--- config.mk ---
export PLATFORM = ihp-sg13g2
export DESIGN_NAME = instr_fetch_ctrl_flat
export DESIGN_NICKNAME = d
export VERILOG_FILES = /design/src/rtl/instr_fetch_ctrl_pkg.sv /design/src/rtl/instr_fetch_ctrl_if.sv /design/src/rtl/instr_fetch_ctrl_skid_buf.sv /design/src/rtl/instr_fetch_ctrl.sv /design/src/flat_wrapper.sv
export SDC_FILE = /design/constraint.sdc
export NUM_CORES = 1
export LEC_CHECK = 0
export BUFFER_PORTS_ARGS = -buffer_cell sg13g2_buf_2
export CORE_MARGIN = 22
export CORE_UTILIZATION = 35
export CTS_CLUSTER_DIAMETER = 50
export CTS_CLUSTER_SIZE = 6
export DETAILED_ROUTE_END_ITERATION = 10
export GPL_TIMING_DRIVEN = 0
export HOLD_SLACK_MARGIN = 0.1
export SYNTH_ARGS = -nofsm -noshare
export SYNTH_HDL_FRONTEND = slang
export SYNTH_HIERARCHICAL = 1
export SYNTH_SLANG_ARGS = --single-unit
--- constraint.sdc ---
create_clock -name clk -period 2.35 [get_ports clk]
set_input_delay 0.1175 -clock clk [delete_from_list [all_inputs] [get_ports clk]]
set_output_delay 0.1175 -clock clk [all_outputs]
set_load 0.005 [all_outputs]
--- src/rtl/instr_fetch_ctrl_pkg.sv ---
// Shared types and constants for the instruction fetch front end.
// FSM encodings, PC step and the skid/output entry layout.
package instr_fetch_ctrl_pkg;

  typedef enum logic [1:0] {
    ST_IDLE      = 2'd0,
    ST_REQ       = 2'd1,
    ST_WAIT_SLOT = 2'd2,
    ST_DISCARD   = 2'd3
  } fetch_state_e;

  localparam logic [31:0] PC_INCR = 32'd4;

  typedef struct packed {
    logic [31:0] data;
    logic [31:0] pc;
  } fetch_entry_t;

  function automatic logic [31:0] word_align(
    input logic [31:0] pc
  );
    return pc & ~32'h3;
  endfunction

endpackage

--- src/rtl/instr_fetch_ctrl_if.sv ---
// Instruction-memory read bus: one outstanding req/ack transaction.
// req and addr hold stable until the acking edge.
interface instr_fetch_ctrl_if #(
  parameter int ADDR_W = 10
);

  logic              req;
  logic [ADDR_W-1:0] addr;
  logic              ack;
  logic [31:0]       rdata;

  modport master (
    output req,
    output addr,
    input  ack,
    input  rdata
  );

  modport slave (
    input  req,
    input  addr,
    output ack,
    output rdata
  );

endinterface

--- src/rtl/instr_fetch_ctrl_skid_buf.sv ---
// One-entry skid store for a fetched word that found the output busy.
// clear beats load, load beats pop.
module instr_fetch_ctrl_skid_buf
  import instr_fetch_ctrl_pkg::*;
(
  input  logic         clk,
  input  logic         reset,
  input  logic         load,
  input  logic         pop,
  input  logic         clear,
  input  fetch_entry_t din,
  output fetch_entry_t dout,
  output logic         full
);

  // Capture on load, release on pop or flush.
  always_ff @(posedge clk or posedge reset) begin
    if (reset) begin
      dout <= '0;
      full <= 1'b0;
    end else if (clear) begin
      full <= 1'b0;
    end else if (load) begin
      dout <= din;
      full <= 1'b1;
    end else if (pop) begin
      full <= 1'b0;
    end
  end

endmodule

--- src/rtl/instr_fetch_ctrl.sv ---
// Fetch PC, imem request FSM and IF/ID output slot with redirect flush.
// Optional FETCH_ALIGN_CHECK_EN: misaligned redirect parks fetch, flags misalign_err.
module instr_fetch_ctrl
  import instr_fetch_ctrl_pkg::*;
#(
  parameter logic [31:0] RESET_PC = 32'h0000_0000,
  parameter int          ADDR_W   = 10
) (
  input  logic        clk,
  input  logic        reset,
  input  logic        stall,
  input  logic        redirect,
  input  logic [31:0] redirect_pc,
  instr_fetch_ctrl_if.master imem,
  output logic [31:0] instr_out,
  output logic [31:0] pc_out,
`ifdef FETCH_ALIGN_CHECK_EN
  output logic        misalign_err,
`endif
  output logic        instr_valid
);

  fetch_state_e state;
  fetch_state_e state_nxt;

  logic [31:0] fetch_pc;
  logic [31:0] fetch_pc_nxt;
  logic [31:0] req_pc;
  logic [31:0] req_pc_nxt;
  logic [31:0] instr_nxt;
  logic [31:0] pc_nxt;
  logic        valid_nxt;

  logic         skid_load;
  logic         skid_pop;
  logic         skid_clear;
  logic         skid_full;
  fetch_entry_t skid_in;
  fetch_entry_t skid_q;

  logic        slot_free;
  logic [31:0] redir_pc;
  logic        bad_redir;
  logic        parked;

  assign slot_free = !instr_valid || !stall;

  assign imem.req  = (state == ST_REQ) || (state == ST_DISCARD);
  assign imem.addr = req_pc[ADDR_W+1:2];

  assign skid_in = '{data: imem.rdata, pc: req_pc};

`ifdef FETCH_ALIGN_CHECK_EN
  assign redir_pc  = redirect_pc;
  assign bad_redir = redirect_pc[1:0] != 2'b00;
  assign parked    = misalign_err;

  // Sticky alignment fault; only reset clears it.
  always_ff @(posedge clk or posedge reset) begin
    if (reset) begin
      misalign_err <= 1'b0;
    end else if (redirect && bad_redir) begin
      misalign_err <= 1'b1;
    end
  end
`else
  assign redir_pc  = word_align(redirect_pc);
  assign bad_redir = 1'b0;
  assign parked    = 1'b0;
`endif

  instr_fetch_ctrl_skid_buf u_skid (
    .clk   (clk),
    .reset (reset),
    .load  (skid_load),
    .pop   (skid_pop),
    .clear (skid_clear),
    .din   (skid_in),
    .dout  (skid_q),
    .full  (skid_full)
  );

  // Next state, PC update and output-slot loading; redirect wins.
  always_comb begin
    state_nxt    = state;
    fetch_pc_nxt = fetch_pc;
    req_pc_nxt   = req_pc;
    instr_nxt    = instr_out;
    pc_nxt       = pc_out;
    valid_nxt    = instr_valid && stall;
    skid_load    = 1'b0;
    skid_pop     = 1'b0;
    skid_clear   = 1'b0;
    if (parked) begin
      state_nxt = ST_IDLE;
    end else if (redirect) begin
      valid_nxt    = 1'b0;
      skid_clear   = 1'b1;
      fetch_pc_nxt = redir_pc;
      if (bad_redir) begin
        state_nxt = ST_IDLE;
      end else if (imem.req && !imem.ack) begin
        state_nxt = ST_DISCARD;
      end else begin
        state_nxt  = ST_REQ;
        req_pc_nxt = redir_pc;
      end
    end else begin
      unique case (state)
        ST_IDLE: begin
          state_nxt  = ST_REQ;
          req_pc_nxt = fetch_pc;
        end
        ST_REQ: begin
          if (imem.ack) begin
            if (slot_free) begin
              instr_nxt    = imem.rdata;
              pc_nxt       = req_pc;
              valid_nxt    = 1'b1;
              fetch_pc_nxt = fetch_pc + PC_INCR;
              req_pc_nxt   = fetch_pc + PC_INCR;
            end else begin
              skid_load = 1'b1;
              state_nxt = ST_WAIT_SLOT;
            end
          end
        end
        ST_WAIT_SLOT: begin
          if (slot_free && skid_full) begin
            instr_nxt    = skid_q.data;
            pc_nxt       = skid_q.pc;
            valid_nxt    = 1'b1;
            skid_pop     = 1'b1;
            fetch_pc_nxt = fetch_pc + PC_INCR;
            req_pc_nxt   = fetch_pc + PC_INCR;
            state_nxt    = ST_REQ;
          end
        end
        ST_DISCARD: begin
          if (imem.ack) begin
            state_nxt  = ST_REQ;
            req_pc_nxt = fetch_pc;
          end
        end
        default: begin
          state_nxt = ST_IDLE;
        end
      endcase
    end
  end

  // FSM state register.
  always_ff @(posedge clk or posedge reset) begin
    if (reset) begin
      state <= ST_IDLE;
    end else begin
      state <= state_nxt;
    end
  end

  // PC registers and the IF/ID output slot.
  always_ff @(posedge clk or posedge reset) begin
    if (reset) begin
      fetch_pc    <= RESET_PC;
      req_pc      <= '0;
      instr_out   <= '0;
      pc_out      <= '0;
      instr_valid <= 1'b0;
    end else begin
      fetch_pc    <= fetch_pc_nxt;
      req_pc      <= req_pc_nxt;
      instr_out   <= instr_nxt;
      pc_out      <= pc_nxt;
      instr_valid <= valid_nxt;
    end
  end

endmodule
--- src/flat_wrapper.sv ---
// flat-port wrapper written by rule: the top's interface ports become plain ports
module instr_fetch_ctrl_flat import instr_fetch_ctrl_pkg::*;
#(
  parameter logic [31:0] RESET_PC = 32'h0000_0000,
  parameter int          ADDR_W   = 10
)
  (clk, reset, stall, redirect, redirect_pc, instr_out, pc_out, instr_valid, imem_req, imem_addr, imem_ack, imem_rdata);
  instr_fetch_ctrl_if #(.ADDR_W(ADDR_W)) imem_i ();
  input  logic clk;
  input  logic reset;
  input  logic stall;
  input  logic redirect;
  input  logic [31:0] redirect_pc;
  output logic [31:0] instr_out;
  output logic [31:0] pc_out;
  output logic instr_valid;
  output wire logic [$bits(imem_i.req)-1:0] imem_req;
  output wire logic [$bits(imem_i.addr)-1:0] imem_addr;
  input wire logic [$bits(imem_i.ack)-1:0] imem_ack;
  input wire logic [$bits(imem_i.rdata)-1:0] imem_rdata;
  assign imem_req = imem_i.req;
  assign imem_addr = imem_i.addr;
  assign imem_i.ack = imem_ack;
  assign imem_i.rdata = imem_rdata;
  instr_fetch_ctrl #(.RESET_PC(RESET_PC), .ADDR_W(ADDR_W)) u_core (.clk(clk), .reset(reset), .stall(stall), .redirect(redirect), .redirect_pc(redirect_pc), .imem(imem_i), .instr_out(instr_out), .pc_out(pc_out), .instr_valid(instr_valid));
endmodule
== Word-level counts from Yosys, hierarchy flattened ==
Index checks and enable logic that the tools add are counted.
Word-level totals
  bits in registers: 196
  latch bits: 0
  bits in writable memories: 0
  bits in read-only memories: 0
  memories kept: 0
Cells by class
  $add $sub $neg: 1
  $mul: 0
  div/mod/pow operators: 0
  $lt $le $gt $ge: 0
  eq/ne operators: 12
  shift-type cells: 0
  muxes and demuxes: 40
  bitwise gates (word level): 2
  reduce and logical (&&, ||, !) cells: 17
Operators with widths (count)
  two-way mux 32 bit: 13
  case mux 32 bit (2 select lines): 3
  case mux 32 bit (4 select lines): 1
  adder 32 x 3 -> 32 bit (second input constant): 1
  two-way mux 1 bit: 15
  two-way mux 2 bit: 6
  AND reduction 5 bit: 2
  inequality test 3 bit (second input constant): 3
  case mux 2 bit (4 select lines): 1
  AND reduction 4 bit: 2
  inequality test 3 x 2 -> 1 bit (second input constant): 2
  nonzero test 3 bit: 2
  equality test 2 bit (second input constant): 2
  inequality test 2 x 1 -> 1 bit (second input constant): 2
  inequality test 2 bit (second input constant): 2
  logical AND 1 bit: 3
  logical NOT 1 bit: 3
  equality test 2 x 1 -> 1 bit (second input constant): 1
  logical NOT 2 bit: 1
  logical OR 1 bit: 2
  inverter 1 bit: 2
  case mux 1 bit (2 select lines): 1
  AND reduction 2 bit: 1
  nonzero test 2 bit: 1

== Longest topological paths before layout ==
Gate-level depths: netlist (run 1).
  depth after elaboration: 9
  depth in mapped cells: 9

== By module ==
Netlist (run 1), hierarchy kept.
Modules (own cells, without submodules)
  instr_fetch_ctrl: times used 1, cells an instance 697, area each 12842.1 um2
  instr_fetch_ctrl_skid_buf: times used 1, cells an instance 141, area each 4683.0 um2

== Least setup slack after synthesis (run 1) ==
OpenSTA, ideal clock, no wires.
  kind: input-to-reg
  start point: input port redirect
  end point: register u_core/u_skid/dout[11] (netlist bit)
  library setup time: 0.122 ns
  arrival time: 1.309 ns
  setup slack: 0.919 ns
  stages: 9
  path buffers: 5
  cells stage by stage: buf_1 -> inv_1 -> buf_1 -> buf_1 -> and3_1 -> nor2b_2 -> buf_8 -> buf_16 -> mux2_1
RTL lines
  start, declared: RTL line flat_wrapper.sv:12  | input logic redirect;
  two-way mux 1 bit: RTL line instr_fetch_ctrl.sv:96  | end else if (redirect) begin
  via u_core.skid_load: RTL line instr_fetch_ctrl.sv:34  | logic skid_load;
  AND reduction 2 bit (no source line)
  end signal, assigned: RTL line instr_fetch_ctrl_skid_buf.sv:24  | dout <= din;
  end, declared: RTL line instr_fetch_ctrl_skid_buf.sv:12  | output fetch_entry_t dout,
The timed path passes the listed nets, and every way through them passes these cells.
A chain may end at the register's enable or synchronous reset.

== Worst setup path after layout (run 1) ==
  start point: input port redirect
  end point: register u_core/u_skid/dout[32] (netlist bit)
The elaborated chain is that of the path after synthesis.

==> results of run 1 <==
kinds of logic (layout without fill, tap and decap cells):
group	count (synthesis)	count (layout)	share of synthesized area
AND/OR/NAND/NOR	208	208	0.111
flip-flops	193	193	0.540
multiplexers	189	189	0.196
AO/OA/AOI/OAI	113	113	0.0637
buffers and inverters	96	439	0.0580
XOR/XNOR	39	39	0.0323
final cells by class:
| type | count | area [sq um] | area share |
|---|---|---|---|
| Buffer | 80 | 929 | 0.0422 |
| Clock buffer | 49 | 1500 | 0.0683 |
| Clock inverter | 1 | 5.44 | 0.000247 |
| Inverter | 16 | 88.9 | 0.00404 |
| Multi-Input combinational cell | 549 | 7050 | 0.320 |
| Sequential cell | 193 | 9450 | 0.429 |
| Timing Repair Buffer | 293 | 2990 | 0.136 |
per-layer routing:
metal,part of all wire,wire length [microns],GRT usage,up-vias
Metal5,0.000050,2,0,-
Metal2,0.53,21100,0.182,3483
Metal3,0.45,18200,0.120,118
Metal1,-,-,-,3800
Metal4,0.017,697,0.000722,2
flip-flops by register name, summed over array words and instances, names as in the netlist:
| name | flops |
|---|---|
| u_core/instr_valid | 1 |
| u_core/u_skid/full | 1 |
| u_core/u_skid/dout | 64 |
| u_core/req_pc | 31 |
| u_core/state | 2 |
| u_core/instr_out | 32 |
| u_core/pc_out | 32 |
| u_core/fetch_pc | 30 |
stage by stage:
step	hold WS [ns]	util	instance area [sq um]
5_1_grt	0.108	0.442	22000
4_1_cts	0.154	0.442	22000
6_report	0.155	0.442	22000
2_1_floorplan	0.170	-	17500
3_3_place_gp	0.257	0.377	18800
3_5_place_dp	0.260	0.390	19400
placed cells by master (no fill, tap or decap), types with 27 or more instances in the layout:
master / n
dfrbpq_1: 193
mux2_1: 189
buf_2: 167
buf_1: 126
dlygate4sd3_1: 66
o21ai_1: 46
a21oi_1: 43
buf_8: 36
nand4_1: 35
nor2_1: 32
nand3_1: 28
nand2_1: 27
repair_timing:
action	CTS	global route
endpoints found under the hold margin	125	0
resized for setup	3	1
hold buffers	66	0
pin swaps	0	0
endpoints found under the setup margin	32	26
worst max-delay path: stages:
cell     delay [ns]
buf_2          0.07
buf_1          0.14
inv_1          0.18
buf_1          0.18
buf_1          0.23
buf_1          0.21
buf_2          0.19
and3_1         0.16
nor2b_2        0.12
buf_8          0.10
buf_4          0.19
buf_16         0.11
buf_1          0.23
mux2_1         0.22
worst paths after layout:
check,startpoint,cells past startpoint,end
max in group asynchronous,reset,6,u_core/fetch_pc[31]$_DFFE_PP0P_
setup / recovery,redirect,14,u_core/u_skid/dout[32]$_DFFE_PP0P_
min in group asynchronous,reset,4,u_core/req_pc[22]$_DFFE_PP0P_
setup reg to reg,u_core/fetch_pc[2]$_DFFE_PP0P_,12,u_core/fetch_pc[20]$_DFFE_PP0P_
hold / removal,redirect,5,u_core/u_skid/dout[50]$_DFFE_PP0P_
hold reg to reg,u_core/pc_out[2]$_DFFE_PP0P_,2,u_core/pc_out[2]$_DFFE_PP0P_
power by group:
part	internal (uW)	switching, uW
sequential	5190	227
combinational	672	493
clock	2020	1030
==> results.md, run 1 <==
- The flow ran to the end, but the final reports show violations.
- The final reports fail on fanout limit.
- The via count of the first global-routing pass came to 8,060.
- The timing-limited maximum frequency is 456 MHz.
- The tightest slew margin relative to the limit is 0.830.
- After synthesis the netlist holds a flip-flop and latch count of approximately 190.
- Compared with the post-synthesis result, the final layout area differs by 25.7%.
- After floorplanning, the core was sized to cover about 50,000 sq um.
- The smallest setup slack after layout is approximately 0.16 ns.
- For the final database, setup skew stands at between 0.02 and 0.025 ns.
- The leakage power of the design is between 1.5 and 2 uW.
- The floorplan step set the die width to 268 microns.
- The first global-routing pass estimated 60.4 mm of wire.
- The internal reg-to-reg setup slack is about 0.34 ns.
- Summed over all layers, the global routing overflow is 0.
- The clock period minus worst slack is between 2 and 2.5 ns.
- Across the run, the number of max-cap violations was 0.
- The effective utilization at floorplan is 0.351.
- The sequential share of the synthesized area is 0.540.
- The combined area of all synthesized cells is between 15,000 and 20,000 sq um.
- The aggregate routed wire length is 40.0 mm.
- The number of nets handed over by synthesis was 907.
- The filler cell count in the final layout is around 2,900.
- Entering global routing, the biggest net connects 17 pins.
- Clock tree synthesis inserted a total of 49 buffers.
- Dividing the final minimum period by the clock period gives 0.933.
- The number of max-fanout violations in the final report came to 1.
- The global placer's final weighted congestion is ~0.54.
- The transition time of the tightest slew-check pin is 0.426 ns.
- The setup path with the least slack is of type input pin to register.
- Setup violations remaining at the end of the flow were counted as 0.
- Of all nets on the critical path, the largest fanout is 8.
- The area share of the largest cell type after synthesis is 0.540.
- The pre-CTS setup slack is -0.685 ns.
- The clock network latency to the later pin of the worst-skew pair is between 0.3 and 0.4 ns.
- The DRC marker count from the first detailed-route iteration is 327.
- The count of warnings emitted by yosys is 5.
- The type of element capturing the critical path is a register.
- The vertical extent of the die is approximately 270 microns.
- The number of antenna repair diodes is 0.
- The final route contains ~7,400 vias.
- After detailed routing, the average wire length per cell comes to 33.9 microns.
- The number of different library cells used by synthesis comes to 31.
- In this run the worst hold path is classified as input pin to register.
- The overall global routing resource usage is 0.0741.
- Summed over all instances, the cell type with the most area after synthesis is dfrbpq_1.
- The count of boundary I/O pins is 145.
- After legalization and detailed placement, the total HPWL measured around 31 mm.
- The design received a total of 0 well taps at floorplan.
- The iteration count of the initial detailed-routing pass is 4.
- The hold violation total from the final report was 0.
- The number of buffers on the longest clock path is 3.
- The number of standard cells in the final layout excluding fillers is about 1,200.
- The detailed-route vias per instance is 6.27.
- The final layout contains roughly 1,300 nets.
- Setup repair after global routing left no endpoint under its margin.
- The tree built by TritonCTS fans out to around 190 sinks.
- Setup total negative slack on the finished layout was measured at 0 ns.
- The initial antenna violation count is 0.
- The number of rows in the core area is between 50 and 60.
- The sum of internal, switching and leakage power is 9640 uW.
- The number of max-slew violations in the final report came to 0.
- After clock tree synthesis, the setup repair step added 0 buffers.
- The average instance in the mapped netlist occupies 20.9 sq um.
- In the post-synthesis netlist, the biggest area contributors are dfrbpq_1, mux2_1, o21ai_1.
- The worst path arrival time is about 2.5 ns.
- The required time of the critical path is around 2.6 ns.
- The critical path launch point type is an input pin.
- In this run the remaining antenna-violating nets after routing total 0.
- The CTS tree is done.
- The number of remaining DRC errors is 0.
- The power per standard cell area is roughly 440 nW/um^2.
- The gate count after technology mapping is about 840.
- The number of placed instances, taps included, is between 1,000 and 1,500.
- The H-tree was split into 5 levels.
- The clock root buffer is buf_8.
- The die covers roughly 72,000 sq um.
- dfrbpq_1 is the most common cell in the netlist.
- The count of buffers added on input and output ports is between 100 and 150.
- IR analysis of the VDD net gives a maximum drop of 10.1 mV.
- In the synthesized netlist the dominant register cell turns out to be dfrbpq_1.
- The commonest cells after synthesis are dfrbpq_1, mux2_1, o21ai_1.
- Clock-pin slew was measured on the worst setup and hold paths at 0.03 ns.
- The fraction of layout cells with a size suffix above 1 is 0.198.
No activity file was read; power rests on OpenSTA's default activity.
==> run 2, diff against run 1 <==
--- a/config.mk
+++ b/config.mk
@@ -15,5 +15,4 @@
 export HOLD_SLACK_MARGIN = 0.1
 export SYNTH_ARGS = -nofsm -noshare
 export SYNTH_HDL_FRONTEND = slang
-export SYNTH_HIERARCHICAL = 1
 export SYNTH_SLANG_ARGS = --single-unit
==> run 2 against run 1 <==
Against the previous run: the run still ends with fanout limit unresolved; first-iteration DRC count is 32% higher; register-to-register slack worse by 0.14 ns; count of clock-buffer cells in the layout did not move; sequential share of layout area decreased by 0.53 points; combinational power grew 10%; critical path type is now register to register; critical endpoint is now u_core.instr_out[23]$_DFFE_PP0P_.
==> results.md, run 2 <==
- The number of buffers on the longest clock path is 3 (unchanged).
- The sequential standard cell area is 9360 sq um (-1.0%).
- The CTS tree is done.
- The total number of clock tree sinks is 191 (-1.0%).
- The total placed instance area is 19,500 sq um (+0.36%).
- The portion of the clock cycle consumed by the worst path in the final layout is 0.916 (-0.0172).
- The critical path launch point type is a register.
- The post-synthesis register bit count is 191 (-1.0%).
- The net total in the final layout is 1,386 (+11%).
- The clock period minus worst slack is 2.15 ns (-0.0405 ns).
- The internal reg-to-reg setup slack was 0.20 ns (-0.14 ns).
- The number of max-fanout violations in the final report is 1 (unchanged).
- The stage delay of the slowest cell on the critical path was 0.19 ns (-0.04 ns).
- The mean instance size in the synthesized netlist came to 18.2 sq um (-13%).
- The sequential share of the synthesized area is 0.534 (-0.00554).
- The tightest slew margin relative to the limit is 0.856 (+0.0257).
- In the final layout, the registers with the most flip-flops are u_core.u_skid.dout (63), u_core.instr_out (32).
- The largest net degree at the start of global routing came to 17 (unchanged).
- The DRC marker count from the first detailed-route iteration is 431 (+32%).
- The number of rows in the core area came to 59 (unchanged).
- The max-cap violation count is 0 (unchanged).
- The number of max-slew violations in the final report is 0 (unchanged).
- The count of warnings emitted by yosys is 1 (-4).
- The number of setup buffers added after CTS is 0 (unchanged).
- By instance count, the leading cell after synthesis is dfrbpq_1.
- The clock transition at the registers of the reported paths is 0.03 ns (about the same).
- The global placer's final weighted congestion was 0.536 (-0.46%).
- The leakage power of the design is 1.89 uW (-1.2%).
- The inserted tap cell count came to 0 (unchanged).
- The clock network latency to the later pin of the worst-skew pair is 0.37 ns (-0.02 ns).
- The maximum clock skew at final layout is 0.00947 ns (-0.0152 ns).
- The checks that failed: fanout limit.
- The signal on the critical path passes through buf_4 > buf_1 > nand3b_1 > buf_1 > a21o_1 > buf_4 > nor2_1 > buf_4 > buf_2 > buf_8 > buf_2 > buf_2 > buf_1 > a21oi_1.
- The buffering stage count on the worst path with inverters included came to 10 (-1).
- The area of the multi-input gates is 6970 sq um (-1.2%).
- The area of the core region is 49,800 sq um (-0.21%).
- The most used flip-flop cell after synthesis is dfrbpq_1.
- The transition time of the tightest slew-check pin is 0.362 ns (-0.0645 ns).
- The initial antenna violation count is 0 (unchanged).
- The tightest min-delay check is of the input pin to register type.
- The detailed-placement wirelength estimate came to 32.9 mm (+6.2%).
- The required time of the critical path is 2.59 ns (-0.02 ns).
- The number of failing setup endpoints in the final timing report came to 0 (unchanged).
- The depth of the CTS H-tree is 5 (unchanged).
- The die footprint came to 71,700 sq um (about the same).
- The number of CTS-inserted buffers was 49 (unchanged).
- By area the synthesized netlist is led by dfrbpq_1, mux2_1, a21oi_1.
- Setup repair after global routing left no endpoint under its margin.
- The via count of the first global-routing pass was 8,803 (+9.2%).
- The total nets after synthesis came to 1,033 (+14%).
- The type of element capturing the critical path is a register.
- The register with the most flip-flops is u_core.u_skid.dout.
- The wire length per cell after detailed routing is 31.9 microns (-5.7%).
- The largest driver fanout on the critical path came to 8 (unchanged).
- The power per standard cell area is 443 nW/um^2 (+1.2%).
- The overflow left after global routing is 0 (unchanged).
- The number of antenna repair diodes was 0 (unchanged).
- Leaving out fill and tap cells, the most frequent cell in the layout is dfrbpq_1.
- The detailed-route vias per instance is 6.38 (+1.8%).
- The routed via count is 8,394 (+13%).
- The number of flip-flops under the largest register name is 63 (-1.6%).
- The largest vdd supply drop came to 4.84 mV (-52%).
- The cell area after layout is 22,100 sq um (+0.21%).
- The combined area of all synthesized cells is 17,500 sq um (about the same).
- The final sum of negative setup slack came to 0 ns (unchanged).
- The number of remaining DRC errors is 0 (unchanged).
- The filler cell count in the final layout came to 2,947 (+1.9%).
- The post-layout utilization of the core is 0.443 (+0.00186).
- The gate count after technology mapping is 964 (+15%).
- The dominant cell type by area after synthesis is dfrbpq_1.
- The count of boundary I/O pins was 145 (unchanged).
- The worst hold slack came to 0.168 ns (+0.0123 ns).
- The timing-limited maximum frequency was 464 MHz (+1.9%).
- The cell class contributing the biggest share of worst-path delay is buffers and inverters.
- The effective utilization at floorplan is 0.352 (+0.000719).
- In the layout the commonest cells are dfrbpq_1, buf_2, a21oi_1, buf_1, nor2_1.
- The flow ran to the end, but the final reports show violations.
- The worst path arrival time is 2.39 ns (-0.07 ns).
- The sum of internal, switching and leakage power is 9770 uW (+1.4%).
- The area growth from synthesis to layout is 26.0%.
- The aggregate routed wire length is 42.0 mm (+5.0%).
- The fraction of layout cells with a size suffix above 1 was 0.192 (-0.00589).
- The count of nets left with antenna violations after detail routing is 0 (unchanged).
- The die width came to 268 microns (about the same).
- The vertical extent of the die is 268 microns (about the same).
- The critical path class is register to register.
- The clock root buffer is buf_8.
- The count of cell types in the netlist is 32 (+3.2%).
- The overall global routing resource usage is 0.0774 (+0.00330).
- The iteration count of the initial detailed-routing pass is 4 (unchanged).
- The largest individual stage delay along the critical path comes from the cell buf_1.
- The hold violation total from the final report came to 0 (unchanged).
- The count of input and output buffers is 141 (-0.70%).
- The area share of the largest cell type after synthesis is 0.534 (-0.00554).
- The wire length of the first global-routing pass is 64.0 mm (+5.9%).
- In the synthesized netlist, the cells that appear most often are dfrbpq_1, a21oi_1, nor2_1.
-- run 2: worst reg2reg max path, stage delays in order (launching register included) --
cell and delay [ns]:
dfrbpq_1 0.17, buf_4 0.08, buf_1 0.15, nand3b_1 0.11, buf_1 0.11, a21o_1 0.13
buf_4 0.09, nor2_1 0.14, buf_4 0.14, buf_2 0.16, buf_8 0.12, buf_2 0.17
buf_2 0.14, buf_1 0.19, a21oi_1 0.11
-- run 2: through the flow --
| stage | cells | worst slack, ns |
|---|---|---|
| after global routing | 1316 | 0.0371 |
| after CTS | 1316 | 0.0690 |
| final | 1316 | 0.197 |
| after detailed placement | 1201 | -0.0478 |
| after global placement | 1105 | -0.471 |
| after floorplan | 964 | 0.378 |
-- run 2: kinds of logic after synthesis --
group                  share of synthesized area
AND/OR/NAND/NOR                            0.160
flip-flops                                 0.534
buffers and inverters                     0.0683
multiplexers                              0.0839
XOR/XNOR                                  0.0364
AO/OA/AOI/OAI                              0.118
-- run 2: final cells by class --
class	count	area share
plain buffers	102	0.0501
clock inverters	1	0.000247
inverters	17	0.00427
flip-flops and latches	191	0.424
repair buffers	302	0.138
multi-input cells	654	0.316
clock buffers	49	0.0681
-- run 2: report_power, final --
part	switching, uW	internal (uW)
logic	588	689
registers	250	5220
clock network	1000	2020
-- run 2: layer usage --
layer   track usage  vias up  routed length [microns]
Metal5            0        -                        0
Metal4      0.00199        0                     1680
Metal3        0.125      237                    19100
Metal2        0.190     3974                    21300
Metal1            -     4183                        -
-- run 2: final timing paths --
path,cells past startpoint,endpoint,start
setup / recovery,14,u_core.instr_out[23]$_DFFE_PP0P_,u_core.state[1]$_DFFE_PP0P_
hold / removal,4,u_core.fetch_pc[24]$_DFFE_PP0P_,redirect
setup reg to reg,14,u_core.instr_out[23]$_DFFE_PP0P_,u_core.state[1]$_DFFE_PP0P_
hold reg to reg,1,u_core.req_pc[1]$_DFFE_PP0P_,u_core.req_pc[1]$_DFFE_PP0P_
max in group asynchronous,7,u_core.pc_out[28]$_DFFE_PP0P_,reset
min in group asynchronous,4,u_core.instr_valid$_DFF_PP0_,reset
-- run 2: timing repair --
action	CTS	global route
endpoints found under the setup margin	32	32
resized for setup	1	1
endpoints found under the hold margin	121	0
hold buffers	65	0
==> run 3, diff against run 2 <==
--- a/config.mk
+++ b/config.mk
@@ -6,13 +6,15 @@
 export NUM_CORES = 1
 export LEC_CHECK = 0
 export BUFFER_PORTS_ARGS = -buffer_cell sg13g2_buf_2
-export CORE_MARGIN = 22
+export CORE_ASPECT_RATIO = 0.8
+export CORE_MARGIN = 17
 export CORE_UTILIZATION = 35
 export CTS_CLUSTER_DIAMETER = 50
 export CTS_CLUSTER_SIZE = 6
 export DETAILED_ROUTE_END_ITERATION = 10
 export GPL_TIMING_DRIVEN = 0
 export HOLD_SLACK_MARGIN = 0.1
+export PLACE_DENSITY = 0.65
 export SYNTH_ARGS = -nofsm -noshare
 export SYNTH_HDL_FRONTEND = slang
 export SYNTH_SLANG_ARGS = --single-unit
==> run 3 against run 2 <==
Against the previous run: the flow still finishes with violations (fanout limit); final cell count fell by 0.23%; utilization grew 0.58 points; combinational power about the same; setup slack gained 0.065 ns; global-route usage increased by 0.78 points; critical path type unchanged; critical path depth is the same; critical endpoint is now u_core.instr_out[1]$_DFFE_PP0P_; total power up 0.34%; sequential share of layout area grew 0.059 points; largest power group unchanged; fmax rose by 3.1%.
==> results.md, run 3 (synthesized netlist as in run 2, its figures left out) <==
- The tightest slew margin relative to the limit is 0.851 (-0.00419).
- The number of flip-flops under the largest register name came to 63 (unchanged).
- The total placed instance area was 19,500 sq um (about the same).
- The most common cell after layout, fill and taps aside is dfrbpq_1.
- The critical path launch point type is a register.
- The clock root buffer is buf_8.
- The internal power contribution is 7930 uW (about the same).
- The number of antenna repair diodes is 0 (unchanged).
- The number of failing setup endpoints in the final timing report is 0 (unchanged).
- The count of boundary I/O pins was 145 (unchanged).
- The required time of the critical path is 2.59 ns (about the same).
- The count of nets left with antenna violations after detail routing came to 0 (unchanged).
- The part of the total power dissipated in the clock network was 0.312 (+0.002).
- The number of remaining DRC errors is 0 (unchanged).
- The share of power burned in registers is 0.558 (-0.002).
- The sum of internal, switching and leakage power is 9810 uW (+0.34%).
- The inserted tap cell count is 0 (unchanged).
- The wire length per cell after detailed routing was 32.5 microns (+1.7%).
- The worst hold slack is 0.144 ns (-0.0237 ns).
- The initial antenna violation count came to 0 (unchanged).
- The count of input and output buffers is 141 (unchanged).
- The sequential standard cell area is 9360 sq um (unchanged).
- The worst path arrival time was 2.33 ns (-0.06 ns).
- The depth of the CTS H-tree is 5 (unchanged).
- The total number of clock tree sinks is 191 (unchanged).
- The routed via count was 8,029 (-4.3%).
- The largest net degree at the start of global routing is 17 (unchanged).
- The DRC marker count from the first detailed-route iteration is 394 (-8.6%).
- The number of rows in the core area came to 52 (-12%).
- The effective utilization at floorplan is 0.357 (+0.00514).
- The area of the multi-input gates is 6970 sq um (unchanged).
- The run finished, with violations left.
- In the final layout, the registers with the most flip-flops are u_core.u_skid.dout (63), u_core.instr_out (32).
- Leaving out fill and tap cells, the most frequent cells in the layout are dfrbpq_1, buf_2, a21oi_1, buf_1, nor2_1.
- The timing-limited maximum frequency came to 479 MHz (+3.1%).
- The largest driver fanout on the critical path came to 8 (unchanged).
- The global placer's final weighted congestion is 0.519 (-3.2%).
- The leakage power of the design is 1.83 uW (-3.1%).
- The hold violation total from the final report was 0 (unchanged).
- The clock transition at the registers of the reported paths is 0.03 ns (about the same).
- The aggregate routed wire length came to 42.7 mm (+1.4%).
- The depth of the worst hold-timing path came to 4 (unchanged).
- The detailed-placement wirelength estimate was 33.2 mm (+0.74%).
- The final reports fail on fanout limit.
- The overflow left after global routing is 0 (unchanged).
- The portion of the clock cycle consumed by the worst path in the final layout is 0.889 (-0.0275).
- The proportion of power drawn by combinational gates was 0.130 (about the same).
- The cell area after layout is 22,000 sq um (-0.14%).
- The overall global routing resource usage was 0.0852 (+0.00779).
- The number of CTS-inserted buffers was 49 (unchanged).
- The register with the most flip-flops is u_core.u_skid.dout.
- STA classifies the critical path endpoint as a register.
- The number of max-slew violations in the final report is 0 (unchanged).
- The power per standard cell area came to 445 nW/um^2 (+0.48%).
- The switching part of the total is 0.191 (+0.00289).
- The net switching power is 1880 uW (+1.9%).
- The vertical extent of the die was 234 microns (-13%).
- TritonCTS built the clock tree.
- The number of buffers on the longest clock path came to 3 (unchanged).
- The worst min-delay path category is input pin to register.
- The wire length of the first global-routing pass came to 65.0 mm (+1.6%).
- The largest vdd supply drop is 3.66 mV (-24%).
- The net total in the final layout is 1,383 (-0.22%).
- The area growth from synthesis to layout is 25.8%.
- The critical path class is register to register.
- The die footprint was 66,500 sq um (-7.2%).
- The via count of the first global-routing pass is 8,989 (+2.1%).
- The filler cell count in the final layout is 2,954 (+0.24%).
- The max-cap violation count is 0 (unchanged).
- The number of instances in the placed design is 1,199 (-0.17%).
- The area of the core region came to 49,100 sq um (-1.4%).
- The detailed-route vias per instance came to 6.12 (-4.1%).
- The clock network latency to the later pin of the worst-skew pair came to 0.38 ns (about the same).
- The fraction of layout cells with a size suffix above 1 was 0.193 (+0.000439).
- The depth of the worst register-to-register path came to 14 (unchanged).
- The number of standard cells in the final layout excluding fillers is 1,313 (-0.23%).
- The die width was 284 microns (+6.1%).
- Setup repair after global routing left no endpoint under its margin.
- The transition time of the tightest slew-check pin is 0.373 ns (+0.0105 ns).
- The clock period minus worst slack is 2.09 ns (-0.0646 ns).
- The number of max-fanout violations in the final report was 1 (unchanged).
- The iteration count of the initial detailed-routing pass is 4 (unchanged).
- The maximum clock skew at final layout is 0.00439 ns (-0.00508 ns).
==> run 3: changes by cell type in the layout (fill, tap and decap cells not counted) <==
cell           change
dlygate4sd3_1      -1
buf_1              -2
==> run 3: worst paths after layout <==
path                                              startpoint                                  to  slack [ns]
worst max-delay path             u_core.state[1]$_DFFE_PP0P_     u_core.instr_out[1]$_DFFE_PP0P_        0.26
worst min-delay path                                redirect         u_core.state[1]$_DFFE_PP0P_        0.14
worst max register to register   u_core.state[1]$_DFFE_PP0P_     u_core.instr_out[1]$_DFFE_PP0P_        0.26
worst min register to register  u_core.req_pc[1]$_DFFE_PP0P_        u_core.req_pc[1]$_DFFE_PP0P_        0.28
max in group asynchronous                              reset        u_core.req_pc[4]$_DFFE_PP0P_        1.26
min in group asynchronous                              reset  u_core.u_skid.dout[21]$_DFFE_PP0P_        0.29
==> run 3: cell type report <==
cell class,count,share of cell area
multi-input combinational,654,0.316
clock inverter,1,0.000247
clock buffer,49,0.0682
timing repair buffer,299,0.137
inverter,17,0.00428
sequential,191,0.424
buffer,102,0.0501
==> run 3: metrics by stage <==
stage / util / setup TNS (ns) / setup slack (ns)
after detailed placement: 0.397 / -0.0547 / -0.0191
final: 0.449 / 0 / 0.261
after floorplan: - / 0 / 0.378
after global placement: 0.383 / -77.93 / -0.548
after CTS: 0.449 / 0 / 0.0903
after global routing: 0.449 / 0 / 0.0508
==> run 3: what timing repair did <==
| action | 4_1_cts | 5_1_grt |
|---|---|---|
| endpoints found under the hold margin | 123 | 0 |
| resized for setup | 1 | 1 |
| setup endpoints to repair | 12 | 16 |
| hold buffers | 64 | 0 |
| setup buffers | 0 | 0 |
==> run 3: critical path: stages (launching register included) <==
cell,delay [ns]
dfrbpq_1,0.17
buf_4,0.08
buf_1,0.17
nand3b_1,0.11
buf_1,0.12
a21o_1,0.13
buf_4,0.11
nor2_1,0.11
buf_4,0.13
buf_2,0.15
buf_8,0.11
buf_2,0.15
buf_2,0.12
buf_1,0.18
a21oi_1,0.11
==> run 3: power groups by stage <==
stage                     registers [uW]  clock network [uW]  logic (uW)
after global placement              5520                   0        1150
final                               5470                3060        1270
after CTS                           5470                3090        1290
after floorplan                     5450                   0         703
after detailed placement            5500                   0        1210
after global routing                5520                3230        1410
==> run 3: layer usage <==
metal   GRT usage  wire [microns]  up-vias
Metal5   0.000465              95        -
Metal4   0.000650             730        6
Metal3      0.158           22000      120
Metal2      0.183           19800     3731
Metal1          -               -     4172
